Note: the PDK is modified. The flow below ran on ASAP7 with modified .lib files, in which the cells' delays, pin capacitances and power were randomly rescaled. The results are therefore not those of the original ASAP7. The other PDK files (.lef, .gds, wire RC) are unchanged.

`config.mk`:
```
export PLATFORM = asap7
export DESIGN_NAME = slip_axis_decoder
export DESIGN_NICKNAME = d
export VERILOG_FILES = /design/src/rtl/slip_axis_decoder.sv
export SDC_FILE = /design/constraint.sdc
export NUM_CORES = 1
export LEC_CHECK = 0
export ABC_AREA = 1
export BC_NLDM_LIB_FILES = /design/modified/asap7sc7p5t_AO_RVT_FF_nldm_211120.lib /design/modified/asap7sc7p5t_INVBUF_RVT_FF_nldm_220122.lib /design/modified/asap7sc7p5t_OA_RVT_FF_nldm_211120.lib /design/modified/asap7sc7p5t_SIMPLE_RVT_FF_nldm_211120.lib /design/modified/asap7sc7p5t_SEQ_RVT_FF_nldm_220123.lib
export BUFFER_PORTS_ARGS = -buffer_cell BUFx2_ASAP7_75t_R
export CAP_MARGIN = 30
export CELL_PAD_IN_SITES_DETAIL_PLACEMENT = 1
export CELL_PAD_IN_SITES_GLOBAL_PLACEMENT = 1
export CORE_MARGIN = 1.2
export CORE_UTILIZATION = 44
export CORNER = BC
export DETAILED_ROUTE_END_ITERATION = 8
export GPL_ROUTABILITY_DRIVEN = 1
export PLACE_DENSITY = 0.82
export SKIP_CTS_REPAIR_TIMING = 1
export SLEW_MARGIN = 25
export SYNTH_ARGS = -nofsm -noshare
export SYNTH_HDL_FRONTEND = slang
export SYNTH_SLANG_ARGS = --single-unit
```
`constraint.sdc`:
```
# times in ps, capacitances in fF
create_clock -name clk -period 277 [get_ports clk]
set_input_delay 69.25 -clock clk [delete_from_list [all_inputs] [get_ports clk]]
set_output_delay 69.25 -clock clk [all_outputs]
set_load 10 [all_outputs]
```
`src/rtl/slip_axis_decoder.sv`:
```
// SLIP (RFC 1055) decoder: raw UART byte stream in, framed AXI-Stream packets out.
// Bad escapes and over-length frames close the packet early and pulse frame_err.
`timescale 1ns/1ps
module slip_axis_decoder #(
  parameter int unsigned DATA_WIDTH = 8,
  parameter int unsigned MAX_LEN    = 1500,
  parameter int unsigned CNT_WIDTH  = 16
) (
  input  logic                  clk,
  input  logic                  rst_n,
  input  logic [DATA_WIDTH-1:0] s_tdata,
  input  logic                  s_tvalid,
  output logic                  s_tready,
  output logic [DATA_WIDTH-1:0] m_tdata,
  output logic                  m_tvalid,
  input  logic                  m_tready,
  output logic                  m_tlast,
  output logic                  frame_err,
  output logic [CNT_WIDTH-1:0]  frames_ok
);

  localparam int unsigned LEN_W = $clog2(MAX_LEN + 1);
  localparam logic [DATA_WIDTH-1:0] SYM_END     = DATA_WIDTH'(8'hC0);
  localparam logic [DATA_WIDTH-1:0] SYM_ESC     = DATA_WIDTH'(8'hDB);
  localparam logic [DATA_WIDTH-1:0] SYM_ESC_END = DATA_WIDTH'(8'hDC);
  localparam logic [DATA_WIDTH-1:0] SYM_ESC_ESC = DATA_WIDTH'(8'hDD);

  if (DATA_WIDTH != 8) begin : g_width_check
    $error("slip_axis_decoder: DATA_WIDTH must be 8");
  end

  typedef enum logic [1:0] {NORMAL, ESCAPE, DISCARD} state_t;

  state_t                state;
  logic [DATA_WIDTH-1:0] pend;
  logic                  pend_valid;
  logic [LEN_W-1:0]      len;

  logic                  hs_c;
  logic                  dec_valid_c;
  logic [DATA_WIDTH-1:0] dec_byte_c;
  logic                  frame_end_c;
  logic                  esc_err_c;
  logic                  overflow_c;

  assign s_tready = !m_tvalid || m_tready;
  assign hs_c     = s_tvalid && s_tready;

  // Classify the accepted raw byte for the current state.
  always_comb begin
    dec_valid_c = 1'b0;
    dec_byte_c  = s_tdata;
    frame_end_c = 1'b0;
    esc_err_c   = 1'b0;
    if (hs_c) begin
      case (state)
        NORMAL: begin
          if (s_tdata == SYM_END)       frame_end_c = 1'b1;
          else if (s_tdata != SYM_ESC)  dec_valid_c = 1'b1;
        end
        ESCAPE: begin
          if (s_tdata == SYM_ESC_END) begin
            dec_valid_c = 1'b1;
            dec_byte_c  = SYM_END;
          end else if (s_tdata == SYM_ESC_ESC) begin
            dec_valid_c = 1'b1;
            dec_byte_c  = SYM_ESC;
          end else begin
            esc_err_c = 1'b1;
          end
        end
        default: ;
      endcase
    end
    overflow_c = dec_valid_c && (len == LEN_W'(MAX_LEN));
  end

  // A handshake implies the output slot is free, so every load below is safe.
  always_ff @(posedge clk or negedge rst_n) begin
    if (!rst_n) begin
      state      <= NORMAL;
      pend       <= '0;
      pend_valid <= 1'b0;
      len        <= '0;
      m_tdata    <= '0;
      m_tvalid   <= 1'b0;
      m_tlast    <= 1'b0;
      frame_err  <= 1'b0;
      frames_ok  <= '0;
    end else begin
      frame_err <= 1'b0;
      if (m_tready) m_tvalid <= 1'b0;

      if (hs_c) begin
        case (state)
          NORMAL:  if (s_tdata == SYM_ESC) state <= ESCAPE;
          ESCAPE:  state <= (esc_err_c && s_tdata != SYM_END) ? DISCARD : NORMAL;
          DISCARD: if (s_tdata == SYM_END) state <= NORMAL;
          default: state <= NORMAL;
        endcase
      end

      if (frame_end_c && pend_valid) begin
        m_tdata    <= pend;
        m_tlast    <= 1'b1;
        m_tvalid   <= 1'b1;
        pend_valid <= 1'b0;
        len        <= '0;
        frames_ok  <= frames_ok + CNT_WIDTH'(1);
      end

      if (esc_err_c || overflow_c) begin
        if (pend_valid) begin
          m_tdata  <= pend;
          m_tlast  <= 1'b1;
          m_tvalid <= 1'b1;
        end
        frame_err  <= 1'b1;
        pend_valid <= 1'b0;
        len        <= '0;
        if (overflow_c) state <= DISCARD;
      end else if (dec_valid_c) begin
        if (pend_valid) begin
          m_tdata  <= pend;
          m_tlast  <= 1'b0;
          m_tvalid <= 1'b1;
        end
        pend       <= dec_byte_c;
        pend_valid <= 1'b1;
        len        <= len + LEN_W'(1);
      end
    end
  end

endmodule

```
`asap7_excerpts/config.mk`:
```
# Excerpt of asap7/config.mk
# The design's config.mk overrides what is set with ?=.
export DONT_USE_CELLS          = *x1p*_ASAP7* *xp*_ASAP7*
export DONT_USE_CELLS          += SDF* ICG*
export MIN_ROUTING_LAYER       ?= M2
export MIN_CLK_ROUTING_LAYER   ?= M4
export MAX_ROUTING_LAYER       ?= M7
```
`asap7_excerpts/tech.lef`:
```
# Excerpt of asap7/lef/asap7_tech_1x_201209.lef
LAYER M2
  TYPE ROUTING ;
  DIRECTION HORIZONTAL ;
  WIDTH 0.018 ;
  PITCH 0.045 0.036 ;
END M2
LAYER M3
  TYPE ROUTING ;
  DIRECTION VERTICAL ;
  PITCH 0.036 ;
  WIDTH 0.018 ;
END M3
LAYER M4
  TYPE ROUTING ;
  DIRECTION HORIZONTAL ;
  PITCH 0.048 ;
  WIDTH 0.024 ;
END M4
LAYER M5
  TYPE ROUTING ;
  DIRECTION VERTICAL ;
  PITCH 0.048 ;
  WIDTH 0.024 ;
END M5
LAYER M6
  TYPE ROUTING ;
  DIRECTION HORIZONTAL ;
  PITCH 0.064 ;
  WIDTH 0.032 ;
END M6
LAYER M7
  TYPE ROUTING ;
  DIRECTION VERTICAL ;
  PITCH 0.064 ;
  WIDTH 0.032 ;
  TYPE ROUTING ;
  DIRECTION VERTICAL ;
END M7
# Excerpt of asap7/lef/asap7sc7p5t_28_R_1x_220121a.lef
SITE asap7sc7p5t
  CLASS CORE ;
  SIZE 0.054 BY 0.270 ;
END asap7sc7p5t
```
`asap7_excerpts/setRC.tcl`:
```
# Excerpt of asap7/setRC.tcl
# kohm/um and fF/um, for estimates until the routed wires are extracted.
set_layer_rc -layer M2 -resistance 4.62311E-02 -capacitance 1.84542E-01
set_layer_rc -layer M3 -resistance 3.63251E-02 -capacitance 1.53955E-01
set_layer_rc -layer M4 -resistance 2.03083E-02 -capacitance 1.89434E-01
set_layer_rc -layer M5 -resistance 1.93005E-02 -capacitance 1.71593E-01
set_layer_rc -layer M6 -resistance 1.18619E-02 -capacitance 1.76146E-01
set_layer_rc -layer M7 -resistance 1.25311E-02 -capacitance 1.47030E-01
set_wire_rc -signal -resistance 3.23151E-02 -capacitance 1.73323E-01
set_wire_rc -clock -resistance 5.13971E-02 -capacitance 1.44549E-01
```
`asap7_excerpts/modified/cells.lib`:
```
/* modified .lib (not the original values) */
/* An excerpt, not the whole library; the values are the modified ones that the flow read. Cells:
   for some kinds of gate, the type with the most total area after synthesis of run 1. It also
   covers part of the worst setup path after layout of run 1. Some of that path's arcs have their
   delay table, with only the index points near the path's slews and loads. Further tables are
   examples, with their first few index points only. All files have the units and conditions of the
   first. Everything else is left out. */
/* /design/modified/asap7sc7p5t_AO_RVT_FF_nldm_211120.lib (modified) */
library (asap7sc7p5t_AO_RVT_FF_nldm_211120) {
  delay_model : table_lookup;
  capacitive_load_unit (1,ff);
  leakage_power_unit : "1pW";
  time_unit : "1ps";
  voltage_unit : "1V";
  input_threshold_pct_fall : 50;
  input_threshold_pct_rise : 50;
  nom_voltage : 0.77;
  output_threshold_pct_fall : 50;
  output_threshold_pct_rise : 50;
  slew_lower_threshold_pct_fall : 10;
  slew_lower_threshold_pct_rise : 10;
  slew_upper_threshold_pct_fall : 90;
  slew_upper_threshold_pct_rise : 90;
  lu_table_template (delay_template_7x7_x1) {
    variable_1 : input_net_transition;
    variable_2 : total_output_net_capacitance;
  }
  cell (AOI21x1_ASAP7_75t_R) {
    area : 0.11664;
    leakage_power () {
      value : 171.28;
    }
    pin (Y) {
      direction : output;
      function : "(!A1 * !B) + (!A2 * !B)";
      timing () {
        related_pin : "A2";
        timing_sense : negative_unate;
        timing_type : combinational;
        cell_fall (delay_template_7x7_x1) {
          index_1 ("20, 40, 80");
          index_2 ("2.88, 5.76, 11.52");
          values ( \
            "13.9733, 20.2306, 32.2979", \
            "16.8764, 23.9634, 36.3619", \
            "20.9414, 29.409, 43.8666" \
          );
        }
      }
    }
    pin (A1) {
      direction : input;
      capacitance : 1.31418;
    }
    pin (A2) {
      direction : input;
      capacitance : 1.15516;
    }
    pin (B) {
      direction : input;
      capacitance : 1.31612;
    }
  }
}
/* /design/modified/asap7sc7p5t_INVBUF_RVT_FF_nldm_220122.lib (modified) */
library (asap7sc7p5t_INVBUF_RVT_FF_nldm_211120) {
  lu_table_template (delay_template_7x7_x1) {
    variable_1 : input_net_transition;
    variable_2 : total_output_net_capacitance;
  }
  cell (BUFx12f_ASAP7_75t_R) {
    area : 0.26244;
    leakage_power () {
      value : 1148.09;
    }
    pin (Y) {
      direction : output;
      function : "A";
      timing () {
        related_pin : "A";
        timing_sense : positive_unate;
        timing_type : combinational;
        cell_rise (delay_template_7x7_x1) {
          index_1 ("5, 10");
          index_2 ("5.76, 11.52");
          values ( \
            "11.0633, 12.8112", \
            "12.4927, 14.2367" \
          );
        }
      }
    }
    pin (A) {
      direction : input;
      capacitance : 3.40829;
    }
  }
  cell (INVx1_ASAP7_75t_R) {
    area : 0.04374;
    leakage_power () {
      value : 60.34;
    }
    pin (Y) {
      direction : output;
      function : "!A";
      timing () {
        related_pin : "A";
        timing_sense : negative_unate;
        timing_type : combinational;
        cell_rise (delay_template_7x7_x1) {
          index_1 ("40, 80, 160");
          index_2 ("0.72, 1.44, 2.88");
          values ( \
            "12.5092, 16.6171, 23.156", \
            "16.8133, 22.4534, 31.1699", \
            "23.0827, 30.5697, 42.1834" \
          );
        }
      }
    }
    pin (A) {
      direction : input;
      capacitance : 0.779436;
    }
  }
  cell (INVx2_ASAP7_75t_R) {
    area : 0.05832;
    pin (Y) {
      direction : output;
      function : "!A";
      timing () {
        related_pin : "A";
        timing_sense : negative_unate;
        timing_type : combinational;
        cell_rise (delay_template_7x7_x1) {
          index_1 ("40, 80, 160");
          index_2 ("5.76, 11.52");
          values ( \
            "22.8529, 32.7709", \
            "30.7077, 44.1261", \
            "41.6732, 59.815" \
          );
        }
      }
    }
    pin (A) {
      direction : input;
      capacitance : 1.50531;
    }
  }
}
/* /design/modified/asap7sc7p5t_OA_RVT_FF_nldm_211120.lib (modified) */
library (asap7sc7p5t_OA_RVT_FF_nldm_211120) {
  lu_table_template (delay_template_7x7_x1) {
    variable_1 : input_net_transition;
    variable_2 : total_output_net_capacitance;
  }
  cell (OAI21x1_ASAP7_75t_R) {
    area : 0.11664;
    leakage_power () {
      value : 207.874;
    }
    pin (Y) {
      direction : output;
      function : "(!A1 * !A2) + (!B)";
      timing () {
        related_pin : "A1";
        timing_sense : negative_unate;
        timing_type : combinational;
        cell_rise (delay_template_7x7_x1) {
          index_1 ("5, 10");
          index_2 ("0.72, 1.44");
          values ( \
            "8.15779, 10.2078", \
            "9.76859, 11.7865" \
          );
        }
      }
    }
    pin (A1) {
      direction : input;
      capacitance : 1.73489;
    }
    pin (A2) {
      direction : input;
      capacitance : 1.51049;
    }
    pin (B) {
      direction : input;
      capacitance : 1.93045;
    }
  }
}
/* /design/modified/asap7sc7p5t_SIMPLE_RVT_FF_nldm_211120.lib (modified) */
library (asap7sc7p5t_SIMPLE_RVT_FF_nldm_250407) {
  lu_table_template (delay_template_7x7) {
    variable_1 : input_net_transition;
    variable_2 : total_output_net_capacitance;
  }
  power_lut_template (power_template_7x7) {
    variable_1 : input_transition_time;
    variable_2 : total_output_net_capacitance;
  }
  cell (AND2x2_ASAP7_75t_R) {
    area : 0.08748;
    cell_leakage_power : 186.435;
    leakage_power () {
      value : 186.435;
    }
    pin (Y) {
      direction : output;
      function : "(A * B)";
    }
    pin (A) {
      direction : input;
      capacitance : 0.554216;
    }
    pin (B) {
      direction : input;
      capacitance : 0.565471;
    }
  }
  cell (AND2x4_ASAP7_75t_R) {
    area : 0.1458;
    pin (Y) {
      direction : output;
      function : "(A * B)";
      timing () {
        related_pin : "A";
        timing_sense : positive_unate;
        timing_type : combinational;
        cell_rise (delay_template_7x7) {
          index_1 ("10, 20");
          index_2 ("2.88, 5.76");
          values ( \
            "14.0744, 16.3985", \
            "15.6569, 17.9947" \
          );
        }
      }
    }
    pin (A) {
      direction : input;
      capacitance : 1.10572;
    }
    pin (B) {
      direction : input;
      capacitance : 1.06555;
    }
  }
  cell (AND3x1_ASAP7_75t_R) {
    area : 0.08748;
    pin (Y) {
      direction : output;
      function : "(A * B * C)";
      timing () {
        related_pin : "B";
        timing_sense : positive_unate;
        timing_type : combinational;
        cell_rise (delay_template_7x7) {
          index_1 ("20, 40");
          index_2 ("1.44, 2.88, 5.76");
          values ( \
            "20.6374, 24.7873, 32.2264", \
            "23.2141, 27.4589, 35.0586" \
          );
        }
      }
    }
    pin (A) {
      direction : input;
      capacitance : 0.640256;
    }
    pin (B) {
      direction : input;
      capacitance : 0.600198;
    }
    pin (C) {
      direction : input;
      capacitance : 0.632509;
    }
  }
  cell (NAND2x1_ASAP7_75t_R) {
    area : 0.08748;
    cell_leakage_power : 109.534;
    leakage_power () {
      value : 109.534;
    }
    pin (Y) {
      direction : output;
      function : "(!A) + (!B)";
      timing () {
        related_pin : "A";
        timing_sense : negative_unate;
        timing_type : combinational;
        cell_rise (delay_template_7x7) {
          index_1 ("5, 10");
          index_2 ("0.72, 1.44, 2.88");
          values ( \
            "11.4773, 14.4407, 20.201", \
            "13.9031, 16.8841, 22.6837" \
          );
        }
      }
    }
    pin (A) {
      direction : input;
      capacitance : 1.06819;
    }
    pin (B) {
      direction : input;
      capacitance : 1.06974;
    }
  }
  cell (NOR2x1_ASAP7_75t_R) {
    area : 0.08748;
    cell_leakage_power : 54.13;
    leakage_power () {
      value : 54.13;
    }
    pin (Y) {
      direction : output;
      function : "(!A * !B)";
      internal_power () {
        related_pin : "B";
        rise_power (power_template_7x7) {
          index_1 ("5, 10, 20");
          index_2 ("0.72, 1.44");
          values ( \
            "0.588605, 0.602207", \
            "0.573481, 0.584762", \
            "0.570809, 0.576532" \
          );
        }
      }
    }
    pin (A) {
      direction : input;
      capacitance : 1.11123;
    }
    pin (B) {
      direction : input;
      capacitance : 1.12627;
    }
  }
  cell (NOR3x2_ASAP7_75t_R) {
    area : 0.2916;
    pin (Y) {
      direction : output;
      function : "(!A * !B * !C)";
      timing () {
        related_pin : "B";
        timing_sense : negative_unate;
        timing_type : combinational;
        cell_fall (delay_template_7x7) {
          index_1 ("5, 10");
          index_2 ("11.52, 23.04, 46.08");
          values ( \
            "17.8857, 29.5726, 52.8368", \
            "19.2101, 30.9195, 54.1811" \
          );
        }
      }
    }
    pin (A) {
      direction : input;
      capacitance : 2.95848;
    }
    pin (B) {
      direction : input;
      capacitance : 2.89215;
    }
    pin (C) {
      direction : input;
      capacitance : 2.68452;
    }
  }
  cell (TIEHIx1_ASAP7_75t_R) {
    area : 0.04374;
    cell_leakage_power : 1.00322;
    leakage_power () {
      value : 1.00322;
    }
    pin (H) {
      direction : output;
      function : "1";
    }
  }
  cell (XOR2x2_ASAP7_75t_R) {
    area : 0.16038;
    cell_leakage_power : 277.587;
    leakage_power () {
      value : 277.587;
    }
    pin (Y) {
      direction : output;
      function : "(A * !B) + (!A * B)";
      timing () {
        related_pin : "A";
        timing_sense : non_unate;
        timing_type : combinational;
        cell_rise (delay_template_7x7) {
          index_1 ("5, 10");
          index_2 ("1.44, 2.88");
          values ( \
            "22.2974, 24.7928", \
            "23.7137, 26.2132" \
          );
        }
      }
      internal_power () {
        related_pin : "B";
        rise_power (power_template_7x7) {
          index_1 ("5, 10, 20");
          index_2 ("1.44, 2.88, 5.76");
          values ( \
            "1.11579, 1.12745, 1.14668", \
            "1.10523, 1.11924, 1.13445", \
            "1.09925, 1.11239, 1.12943" \
          );
        }
      }
    }
    pin (A) {
      direction : input;
      capacitance : 1.3842;
    }
    pin (B) {
      direction : input;
      capacitance : 1.50362;
    }
  }
}
/* /design/modified/asap7sc7p5t_SEQ_RVT_FF_nldm_220123.lib (modified) */
library (asap7sc7p5t_SEQ_RVT_FF_nldm_220123) {
  lu_table_template (delay_template_7x7) {
    variable_1 : input_net_transition;
    variable_2 : total_output_net_capacitance;
  }
  power_lut_template (passive_power_template_7x1) {
    variable_1 : input_transition_time;
  }
  cell (DFFASRHQNx1_ASAP7_75t_R) {
    area : 0.37908;
    leakage_power () {
      value : 413.756;
    }
    pin (QN) {
      direction : output;
      function : "IQN";
      timing () {
        related_pin : "CLK";
        timing_sense : non_unate;
        timing_type : rising_edge;
        cell_fall (delay_template_7x7) {
          index_1 ("20, 40, 80");
          index_2 ("5.76, 11.52");
          values ( \
            "60.1227, 75.4999", \
            "64.2266, 79.6132", \
            "69.679, 85.082" \
          );
        }
      }
    }
    pin (CLK) {
      direction : input;
      capacitance : 0.699381;
      internal_power () {
        when : "(!D * !RESETN * !SETN * !QN)";
        rise_power (passive_power_template_7x1) {
          index_1 ("5, 10");
          values ( \
            "0.371295, 0.365923" \
          );
        }
      }
    }
    pin (D) {
      direction : input;
      capacitance : 0.866566;
    }
    pin (RESETN) {
      direction : input;
      capacitance : 1.11604;
    }
    pin (SETN) {
      direction : input;
      capacitance : 1.6186;
    }
    ff (IQN,IQNN) {
      clear : "!SETN";
      clocked_on : "CLK";
      next_state : "!D";
      preset : "!RESETN";
    }
  }
}
```
# results with the modified .lib
### Word-level counts from Yosys, hierarchy flattened

Cells that the tools add are included.

| storage, ports and cells | value |
|---|---|
| bits in latches | 0 |
| output and inout port bits | 28 |
| bits of input ports | 12 |
| memories kept | 0 |
| bits in read-only memories | 0 |
| logic and storage cells | 76 |
| RAM bits | 0 |
| bits in registers | 49 |

| cells by class | value |
|---|---|
| multiply operators | 0 |
| divide/modulo/power cells | 0 |
| $lt $le $gt $ge | 0 |
| reduce and logical (&&, ||, !) cells | 10 |
| eq/ne operators | 9 |
| mux-type cells | 45 |
| shift-type cells | 0 |
| $add $sub $neg | 2 |
| bitwise operators | 1 |

Operators with widths:

| cell | number |
|---|---|
| $mux W8 | 8 |
| $mux W11 | 3 |
| $eq A8 B8 Y1 const B | 4 |
| $mux W1 | 26 |
| $add A16 B1 Y16 const B | 1 |
| $ne A8 B8 Y1 const B | 2 |
| $mux W2 | 6 |
| $add A11 B1 Y11 const B | 1 |
| $eq A11 B11 Y1 const B | 1 |
| $pmux W2 S3 | 1 |
| $logic_and A1 B1 Y1 | 4 |
| $reduce_bool A3 Y1 | 1 |
| $eq A2 B1 Y1 const B | 1 |
| $eq A2 B2 Y1 const B | 1 |
| $logic_not A2 Y1 | 1 |
| $logic_or A1 B1 Y1 | 2 |
| $pmux W1 S2 | 1 |
| $reduce_and A2 Y1 | 1 |
| $logic_not A1 Y1 | 1 |
| $not A1 Y1 | 1 |

### Longest topological paths before layout

Gate-level depths: netlist of run 1.

| depth | value |
|---|---|
| depth after elaboration | 11 |
| gate-level depth with buffers | 11 |

### Worst setup path after synthesis of run 1

No wires, ideal clock.

| timing | value |
|---|---|
| path kind | input-to-reg |
| start point | in m_tready |
| end point | reg pend[3] |
| slack | 48.5 ps |
| stages on the path | 11 |
| arrival time | 214.1 ps |
| setup time | 14.4 ps |
| cell sequence | NOR2x2 -> INVx3 -> AND3x4 -> INVx2 -> NOR3x2 -> NOR2x2 -> NOR3x2 -> BUFx12f -> NOR2x2 -> NOR2x2 -> INVx3 |

| between the ends | value |
|---|---|
| longest elaborated chain between the ends | 7 |
| elaborated cells on any way between the ends | 9 |
| classes of those cells | 3 x mux; 1 x bitwise; 5 x reduce/logical |

Ends and longest elaborated chain:

| item | RTL line | RTL |
|---|---|---|
| from (decl) | 16 | `input logic m_tready,` |
| $logic_or A1 B1 Y1 * | 46 | `assign s_tready = !m_tvalid \|\| m_tready;` |
| named net s_tready | 13 | `output logic s_tready,` |
| $logic_and A1 B1 Y1 * | 47 | `assign hs_c = s_tvalid && s_tready;` |
| $mux W1 | 55 | `if (hs_c) begin` |
| $logic_and A1 B1 Y1 | 75 | `overflow_c = dec_valid_c && (len == LEN_W'(MAX_LEN));` |
| $logic_or A1 B1 Y1 | 112 | `if (esc_err_c \|\| overflow_c) begin` |
| $not A1 Y1 (no source line) | n/a |  |
| $reduce_and A2 Y1 (no source line) | n/a |  |
| to (signal assigned) | 128 | `pend <= dec_byte_c;` |
| to (decl) | 35 | `logic [DATA_WIDTH-1:0] pend;` |

The timed path passes the listed nets; every way through them passes the cells marked *.
A chain may end at the register's enable or synchronous reset.

### Final worst setup path of run 1

| timing | value |
|---|---|
| start point | reg pend_valid |
| end point | reg len[10] |

| between the ends | value |
|---|---|
| longest elaborated chain between the ends | 2 |

Ends and longest elaborated chain:

| item | RTL line | RTL |
|---|---|---|
| from (decl) | 36 | `logic pend_valid;` |
| from (signal assigned) | 83 | `pend_valid <= 1'b0;` |
| from (signal assigned) | 107 | `pend_valid <= 1'b0;` |
| from (signal assigned) | 119 | `pend_valid <= 1'b0;` |
| $logic_and A1 B1 Y1 | 103 | `if (frame_end_c && pend_valid) begin` |
| $reduce_bool A3 Y1 (no source line) | n/a |  |
| to (signal assigned) | 130 | `len <= len + LEN_W'(1);` |
| to (decl) | 37 | `logic [LEN_W-1:0] len;` |

Every way passes these cells.

### Cells and area after synthesis of run 1, for the excerpt's cell types

Instances and area:

| cell | number | area (µm²) |
|---|---|---|
| DFFASRHQNx1 | 49 | 18.575 |
| NOR2x1 | 41 | 3.587 |
| XOR2x2 | 21 | 3.368 |
| INVx1 | 70 | 3.062 |
| AND2x2 | 30 | 2.624 |
| AOI21x1 | 18 | 2.100 |
| AND3x1 | 21 | 1.837 |
| NOR3x2 | 4 | 1.166 |
| BUFx12f | 2 | 0.525 |
| OAI21x1 | 4 | 0.467 |
| INVx2 | 6 | 0.350 |
| AND2x4 | 1 | 0.146 |
| NAND2x1 | 1 | 0.087 |
| TIEHIx1 | 1 | 0.044 |
| other types (19) | 68 | 8.602 |
| total | 337 | 46.539 |

### Slew, load and delay along the final worst setup path of run 1

Loads are pin plus wire capacitance. Wire resistance can move a delay away from a plain table lookup.

| start of the path | value |
|---|---|
| path kind | reg-to-reg |
| launch clock arrival | 44.2 ps |

Arcs:

| cell | arc | transitions | input wire delay (ps) | input transition (ps) | fanout | load (fF) | cell delay (ps) |
|---|---|---|---|---|---|---|---|
| DFFASRHQNx1 | CLK to QN | rise to fall | 0.0 | 37.9 | 6 | 8.05 | 69.2 |
| INVx2 | A to Y | fall to rise | 1.0 | 53.7 | 6 | 6.32 | 26.5 |
| AND3x1 | B to Y | rise to rise | 0.6 | 33.9 | 2 | 1.92 | 23.8 |
| AND2x4 | A to Y | rise to rise | 0.1 | 15.5 | 2 | 3.91 | 15.7 |
| NOR3x2 | B to Y | rise to fall | 0.3 | 9.5 | 23 | 26.83 | 31.9 |
| INVx1 | A to Y | fall to rise | 3.6 | 72.4 | 1 | 1.24 | 19.8 |
| AOI21x1 | A2 to Y | rise to fall | 0.1 | 24.1 | 1 | 2.98 | 14.7 |
| NOR3x2 | A to Y | fall to rise | 0.2 | 20.7 | 1 | 0.98 | 7.8 |

| end of the path | value |
|---|---|
| arrival time | 259.6 ps |
| required time | 308.3 ps |
| slack | 48.8 ps |

# results with the modified .lib
==> results_dict.tcl, run 1 <==
set metrics [dict create \
    status "finished, final reports clean" \
    timing.rr.start "pend_valid$_DFFE_PN0P_" \
    yosysTopAreaCellShare 0.399 \
    cts-buffers-inserted 5 \
    diodes 0 \
    grt_usage 0.0641 \
    synth.area.top_cells "DFFASRHQNx1 40%, NOR2x1 7.7%, XOR2x2 7.2%" \
    route.layer.m2.wl_um 340 \
    rows 37 \
    drt_iter0_markers 44 \
    critPathBufInv 2 \
    grt_max_degree 31 \
    clk_pin_slew_ps 38 \
    dieArea_um2 161 \
    ant_nets 0 \
    hpwl_um 636 \
    coreArea_um2 102 \
    grt_pass1_vias 2953 \
    crit_family "simple AND/OR/NAND/NOR gates" \
    syn_area_um2 46.5 \
    maxSlewViolCount 0 \
    path_depth 7 \
    dieWidth_um 12.7 \
    dr.pass1.iters 3 \
    pwr-share-comb 0.217 \
    wl_m3_um 393 \
    p_per_area_mw_per_mm2 9820 \
    ys_seq_elements 49 \
    pre_cts_slack_ps 28.7 \
    pin_count 40 \
    synth_area_per_cell_um2 0.138 \
    worstPathArrival_ps 260 \
    whs_ps 34.6 \
    power.switching_mw 0.198 \
    slew_headroom 0.747 \
    grt_setup_unrepaired "false" \
    async_flop_share 1.00 \
    irDropWorstVdd_mv 3.01 \
    power_leakage_nw 58.6 \
    fin_util 0.531 \
    nFillCells 733 \
    p_int_mw 0.334 \
    reg2regPathDepth 7 \
    cts-root-buf "BUFx2" \
    clockBufferDepth 2 \
    start_util 0.456 \
    hold_class "primary input to asynchronous set/reset pin" \
    r2r_setup_slack_ps 49 \
    routedWlPerCell_um 1.58 \
    hold_violations 0 \
    worstMarginPinSlew_ps 81.0 \
    cp_common_cell "NOR3x2" \
    yosysWarnings 1 \
    min_period_over_period 0.824 \
    switching_share 0.372 \
    dominantRegCellSynth "DFFASRHQNx1" \
    overflow 0 \
    slowest_stage "DFFASRHQNx1" \
    finalSetupViolCount 0 \
    htreeDepth 2 \
    period_needed_ps 228 \
    drive_gt1_frac 0.346 \
    viasPerCell 5.78 \
    clkPwrFrac 0.303 \
    layout_setup_ws_ps 48.8 \
    routed_wl_um 797 \
    total_power_mw 0.531 \
    grt_pass1_wl_mm 1.38 \
    synth_cell_types 33 \
    drv_cap 0 \
    timing.rr.end "len[10]$_DFFE_PN0P_" \
    clk_latency_ps 45 \
    fin_nets 442 \
    cp_max_fo 23 \
    die_h_um 12.7 \
    synthMostInstantiatedCell "INVx1" \
    worstPathRequired_ps 308 \
    synth_seq_area_share 0.399 \
    cts_tree "done" \
    p_seq_frac 0.479 \
    area_growth_pct 16.3 \
    place_congestion 0.533 \
    syn_inst 337 \
    crit_chain "INVx2 > AND3x1 > AND2x4 > NOR3x2 > INVx1 > AOI21x1 > NOR3x2" \
    drc_errors 0 \
    synthTopCellsByCount "70 x INVx1, 49 x DFFASRHQNx1, 41 x NOR2x1" \
    port_buffers 39 \
    critical_path.startpoint_type "flip-flop" \
    critPathKind "flip-flop to flip-flop" \
    wl_m4_um 43 \
    crit_path_end_kind "flip-flop" \
    max_freq_mhz 4380 \
    finClkSkew_ps 5.62 \
    vias 2921 \
    critPathMaxStageDelay_ps 69 \
    clock_sinks 49 \
    fin_tns_setup_ps 0 \
    synth_area_leader_cell "DFFASRHQNx1" \
]
## registers in the layout (all words and copies together), names as in the netlist
signal      count
frames_ok      16
m_tdata         8
len            11
pend            8
m_tvalid        1
pend_valid      1
m_tlast         1
state           2
frame_err       1
## logic make-up (layout without fill, tap and decap cells)
family / after synthesis / count (layout) / share of synthesized area
compound gates: 46 / 46 / 0.112
xor+xnor: 22 / 22 / 0.0758
buf+inv: 86 / 132 / 0.102
other cells: 1 / 49 / 0.000940
flops: 49 / 49 / 0.399
simple gates: 133 / 133 / 0.310
## worst max path at each step
stage          slack, ps                   to                    from
6_report              49  len[10]$_DFFE_PN0P_  pend_valid$_DFFE_PN0P_
3_5_place_dp          29  pend[3]$_DFFE_PN0P_              s_tdata[0]
4_1_cts               47  len[10]$_DFFE_PN0P_  pend_valid$_DFFE_PN0P_
3_3_place_gp          32  pend[3]$_DFFE_PN0P_              s_tdata[0]
2_1_floorplan         49  pend[3]$_DFFE_PN0P_                m_tready
5_1_grt               39  len[10]$_DFFE_PN0P_  pend_valid$_DFFE_PN0P_
## metal layers
layer	vias up	track usage	share of wire
M5	0	0.0176	0.025
M6	0	0	0
M1	1162	-	-
M2	1643	0.151	0.43
M3	92	0.127	0.49
M4	24	0.0171	0.054
M7	-	0	0
## worst reg2reg max path: cells and delay by family, from the launching register on
family,cells,stage delay [ps]
compound gates,1,15
simple gates,4,80
buf+inv,2,51
flops,1,69
## placed cells by master, fill, tap and decap left out, types with 2 or more instances in the layout
cell type    count
AOI211x1         3
NOR2x1          41
TIEHIx1         49
INVx4            2
AND3x4           3
AND4x1           8
DFFASRHQNx1     49
AOI21x1         18
NOR3x2           4
INVx2            6
AND2x2          30
OAI21x1          4
AO21x2           6
NOR3x1           6
NOR2x2          17
BUFx2           45
AND3x1          21
BUFx3            3
INVx1           70
INVx3            3
XOR2x2          21
OA21x2           2
AO21x1           9
## layout make-up
type	count	area, um^2	share of cell area
clock buffers	7	0.554	0.0102
clock inverters	1	0.0875	0.00162
inverters	80	3.72	0.0687
multi-input cells	201	23.2	0.429
flip-flops and latches	49	18.6	0.343
well taps	74	2.16	0.0399
tie cells	49	2.14	0.0396
repair buffers	44	3.69	0.0682
## power by group through the flow
stage / sequential [mW] / clock (mW) / combinational (mW)
2_1_floorplan: 0.260 / 0 / 0.0877
3_3_place_gp: 0.262 / 0 / 0.111
3_5_place_dp: 0.262 / 0 / 0.116
4_1_cts: 0.255 / 0.164 / 0.116
5_1_grt: 0.256 / 0.171 / 0.121
6_report: 0.255 / 0.161 / 0.116
## stage by stage
step                std cells  area (um^2)
CTS                       505         54.1
global route              505         54.1
finish                    505         54.1
global placement          496         53.0
floorplan                 385         48.6
detailed placement        497         53.5
Power figures use the tool's default switching activity.
==> inputs of run 2 (changes only) <==
--- a/config.mk
+++ b/config.mk
@@ -5,18 +5,18 @@
 export SDC_FILE = /design/constraint.sdc
 export NUM_CORES = 1
 export LEC_CHECK = 0
-export ABC_AREA = 1
+export ABC_AREA = 0
 export BC_NLDM_LIB_FILES = /design/modified/asap7sc7p5t_AO_RVT_FF_nldm_211120.lib /design/modified/asap7sc7p5t_INVBUF_RVT_FF_nldm_220122.lib /design/modified/asap7sc7p5t_OA_RVT_FF_nldm_211120.lib /design/modified/asap7sc7p5t_SIMPLE_RVT_FF_nldm_211120.lib /design/modified/asap7sc7p5t_SEQ_RVT_FF_nldm_220123.lib
 export BUFFER_PORTS_ARGS = -buffer_cell BUFx2_ASAP7_75t_R
 export CAP_MARGIN = 30
 export CELL_PAD_IN_SITES_DETAIL_PLACEMENT = 1
 export CELL_PAD_IN_SITES_GLOBAL_PLACEMENT = 1
 export CORE_MARGIN = 1.2
-export CORE_UTILIZATION = 44
+export CORE_UTILIZATION = 42
 export CORNER = BC
 export DETAILED_ROUTE_END_ITERATION = 8
 export GPL_ROUTABILITY_DRIVEN = 1
-export PLACE_DENSITY = 0.82
+export PLACE_DENSITY = 0.83
 export SKIP_CTS_REPAIR_TIMING = 1
 export SLEW_MARGIN = 25
 export SYNTH_ARGS = -nofsm -noshare
==> constraint.sdc (replaced) <==
# times in ps, capacitances in fF
create_clock -name clk -period 180 [get_ports clk]
set_input_delay 45 -clock clk [delete_from_list [all_inputs] [get_ports clk]]
set_output_delay 45 -clock clk [all_outputs]
set_load 10 [all_outputs]
# results with the modified .lib
==> run 2 against run 1 <==
- the flow now finishes with violations (setup timing)
- clock skew down 0.070 ps
- count of clock-buffer cells in the layout shrank 2
- global-route usage is 1.5 points higher
- sequential share of layout area down 0.065 points
- core utilization grew 11 points
- setup slack lost 180 ps
- via count rose by 6.7%
- highest routed layer unchanged
==> results_dict.tcl, run 2 <==
set metrics [dict create \
    cp_max_fo 3 \
    viasPerCell 6.24 \
    dieArea_um2 138 \
    layout_setup_ws_ps -133 \
    pre_cts_slack_ps -138 \
    largest_reg_flops 16 \
    drv_cap 0 \
    whs_ps 8.00 \
    min_period_over_period 1.74 \
    finClkSkew_ps 5.55 \
    irDropWorstVdd_mv 8.19 \
    biggestRegsByFlops "frames_ok (16), len (11)" \
    critical_path.startpoint_type "flip-flop" \
    crit_chain "OR3x1 > OR5x1 > OR5x1 > OR4x1 > NOR2x1 > XNOR2x1" \
    syn_inst 255 \
    synth_cell_types 24 \
    critPathMaxStageDelay_ps 59 \
    htreeDepth 2 \
    ant_nets 0 \
    diodes 0 \
    dp.cells 466 \
    final_cell_mix "85 x BUFx3, 49 x DFFASRHQNx1, 49 x TIEHIx1" \
    grt_pass1_wl_mm 1.41 \
    yosysTopAreaCellShare 0.505 \
    crit_path_end_kind "flip-flop" \
    power_leakage_nw 71.9 \
    grt_max_degree 27 \
    yosysWarnings 1 \
    syn_area_um2 36.8 \
    max_freq_mhz 3190 \
    slew_headroom 0.794 \
    slowest_stage "OR4x1" \
    clock_sinks 49 \
    drive_gt1_frac 0.480 \
    async_flop_share 1.00 \
    vias 3116 \
    nFillCells 644 \
    violations "setup timing" \
    critPathBufInv 0 \
    rows 34 \
    hpwl_um 704 \
    coreArea_um2 85.3 \
    die_h_um 11.8 \
    grt_pass1_vias 2954 \
    stdcell_count 499 \
    fin_util 0.636 \
    drc_errors 0 \
    crit_family "simple AND/OR/NAND/NOR gates" \
    cp_common_cell "OR5x1" \
    critPathKind "flip-flop to flip-flop" \
    routedWlPerCell_um 1.99 \
    finalSetupViolCount 59 \
    clockBufferDepth 2 \
    ys_seq_elements 49 \
    final_common_cell "BUFx3" \
    grt_usage 0.0786 \
    dr.pass1.iters 4 \
    fin_nets 444 \
    cts_tree "done" \
    synthMostInstantiatedCell "DFFASRHQNx1" \
    clk_pin_slew_ps 37 \
    worstPathRequired_ps 211 \
    start_util 0.431 \
    hold_class "primary input to asynchronous set/reset pin" \
    hold_violations 0 \
    worstPathArrival_ps 344 \
    synth_seq_area_share 0.505 \
    routed_wl_um 991 \
    place_congestion 0.540 \
    drt_iter0_markers 66 \
    fin_tns_setup_ps -4317 \
    cts-root-buf "BUFx2" \
    maxSlewViolCount 0 \
    worstMarginPinSlew_ps 65.9 \
    dieWidth_um 11.8 \
    status "finished with violations" \
    p_per_area_mw_per_mm2 25900 \
    area_growth_pct 47.5 \
    period_needed_ps 313 \
    port_buffers 39 \
    synth_area_per_cell_um2 0.144 \
    grt_setup_unrepaired "true" \
    synth.area.top_cells "DFFASRHQNx1 51%, INVx1 5.4%, OA21x2 5.3%" \
    overflow 0 \
    pin_count 40 \
    dominantRegCellSynth "DFFASRHQNx1" \
    synth_area_leader_cell "DFFASRHQNx1" \
    synthTopCellsByCount "49 x DFFASRHQNx1, 45 x INVx1, 21 x AO21x1" \
    clk_latency_ps 45 \
    cts-buffers-inserted 5 \
    regMostFlops "frames_ok" \
]
==> run 2: power by group <==
part / leakage (nW) / internal [mW] / switching (mW) / total (mW)
Sequential: 11.9 / 0.466 / 0.0503 / 0.516
Combinational: 59.4 / 0.296 / 0.379 / 0.675
Clock: 0.569 / 0.0523 / 0.163 / 0.215
==> run 2: path summary, 6_finish.rpt <==
check                                     startpoint                        end  slack [ps]  depth (start not counted)
setup / recovery            frames_ok[1]$_DFFE_PN0P_  frames_ok[15]$_DFFE_PN0P_        -133                          6
hold / removal                                 rst_n         len[1]$_DFFE_PN0P_           8                          2
setup reg to reg            frames_ok[1]$_DFFE_PN0P_  frames_ok[15]$_DFFE_PN0P_        -133                          6
hold reg to reg            frames_ok[15]$_DFFE_PN0P_  frames_ok[15]$_DFFE_PN0P_          51                          2
max in group asynchronous                      rst_n        pend[3]$_DFFE_PN0P_         116                          3
min in group clk                          s_tdata[2]        pend[2]$_DFFE_PN0P_          24                          3
==> run 2: final cells by class <==
class / instances / area, um^2 / area share
repair buffers: 129 / 12.4 / 0.229
flip-flops and latches: 49 / 18.6 / 0.343
clock inverters: 1 / 0.0729 / 0.00134
tie cells: 49 / 2.14 / 0.0395
multi-input cells: 153 / 16.4 / 0.303
inverters: 45 / 2.25 / 0.0414
well taps: 68 / 1.98 / 0.0366
clock buffers: 5 / 0.365 / 0.00672
==> run 2: cells by family (layout without fill, tap and decap cells) <==
logic type,count (synthesis),after routing,share of synthesized area
other,1,49,0.00119
DFF,49,49,0.505
and+or+nand+nor,80,80,0.200
buffers and inverters,52,180,0.0674
AOI/OAI and AO/OA,60,60,0.169
xor gates and xnor gates,13,13,0.0571
==> run 2: metal layers <==
| layer | up-vias | global-route usage | wire (um) |
|---|---|---|---|
| M6 | 0 | 0 | 0 |
| M1 | 1145 | - | - |
| M3 | 147 | 0.185 | 562 |
| M7 | - | 0 | 0 |
| M5 | 0 | 0.0192 | 35 |
| M2 | 1780 | 0.158 | 336 |
| M4 | 44 | 0.0145 | 56 |
==> run 2: stage by stage <==
step / area [um^2] / power (mW)
final: 54.2 / 1.41
after global routing: 54.2 / 1.45
after CTS: 49.9 / 1.36
after detailed placement: 49.4 / 1.16
after global placement: 49.4 / 1.14
after floorplan: 39.4 / 0.967
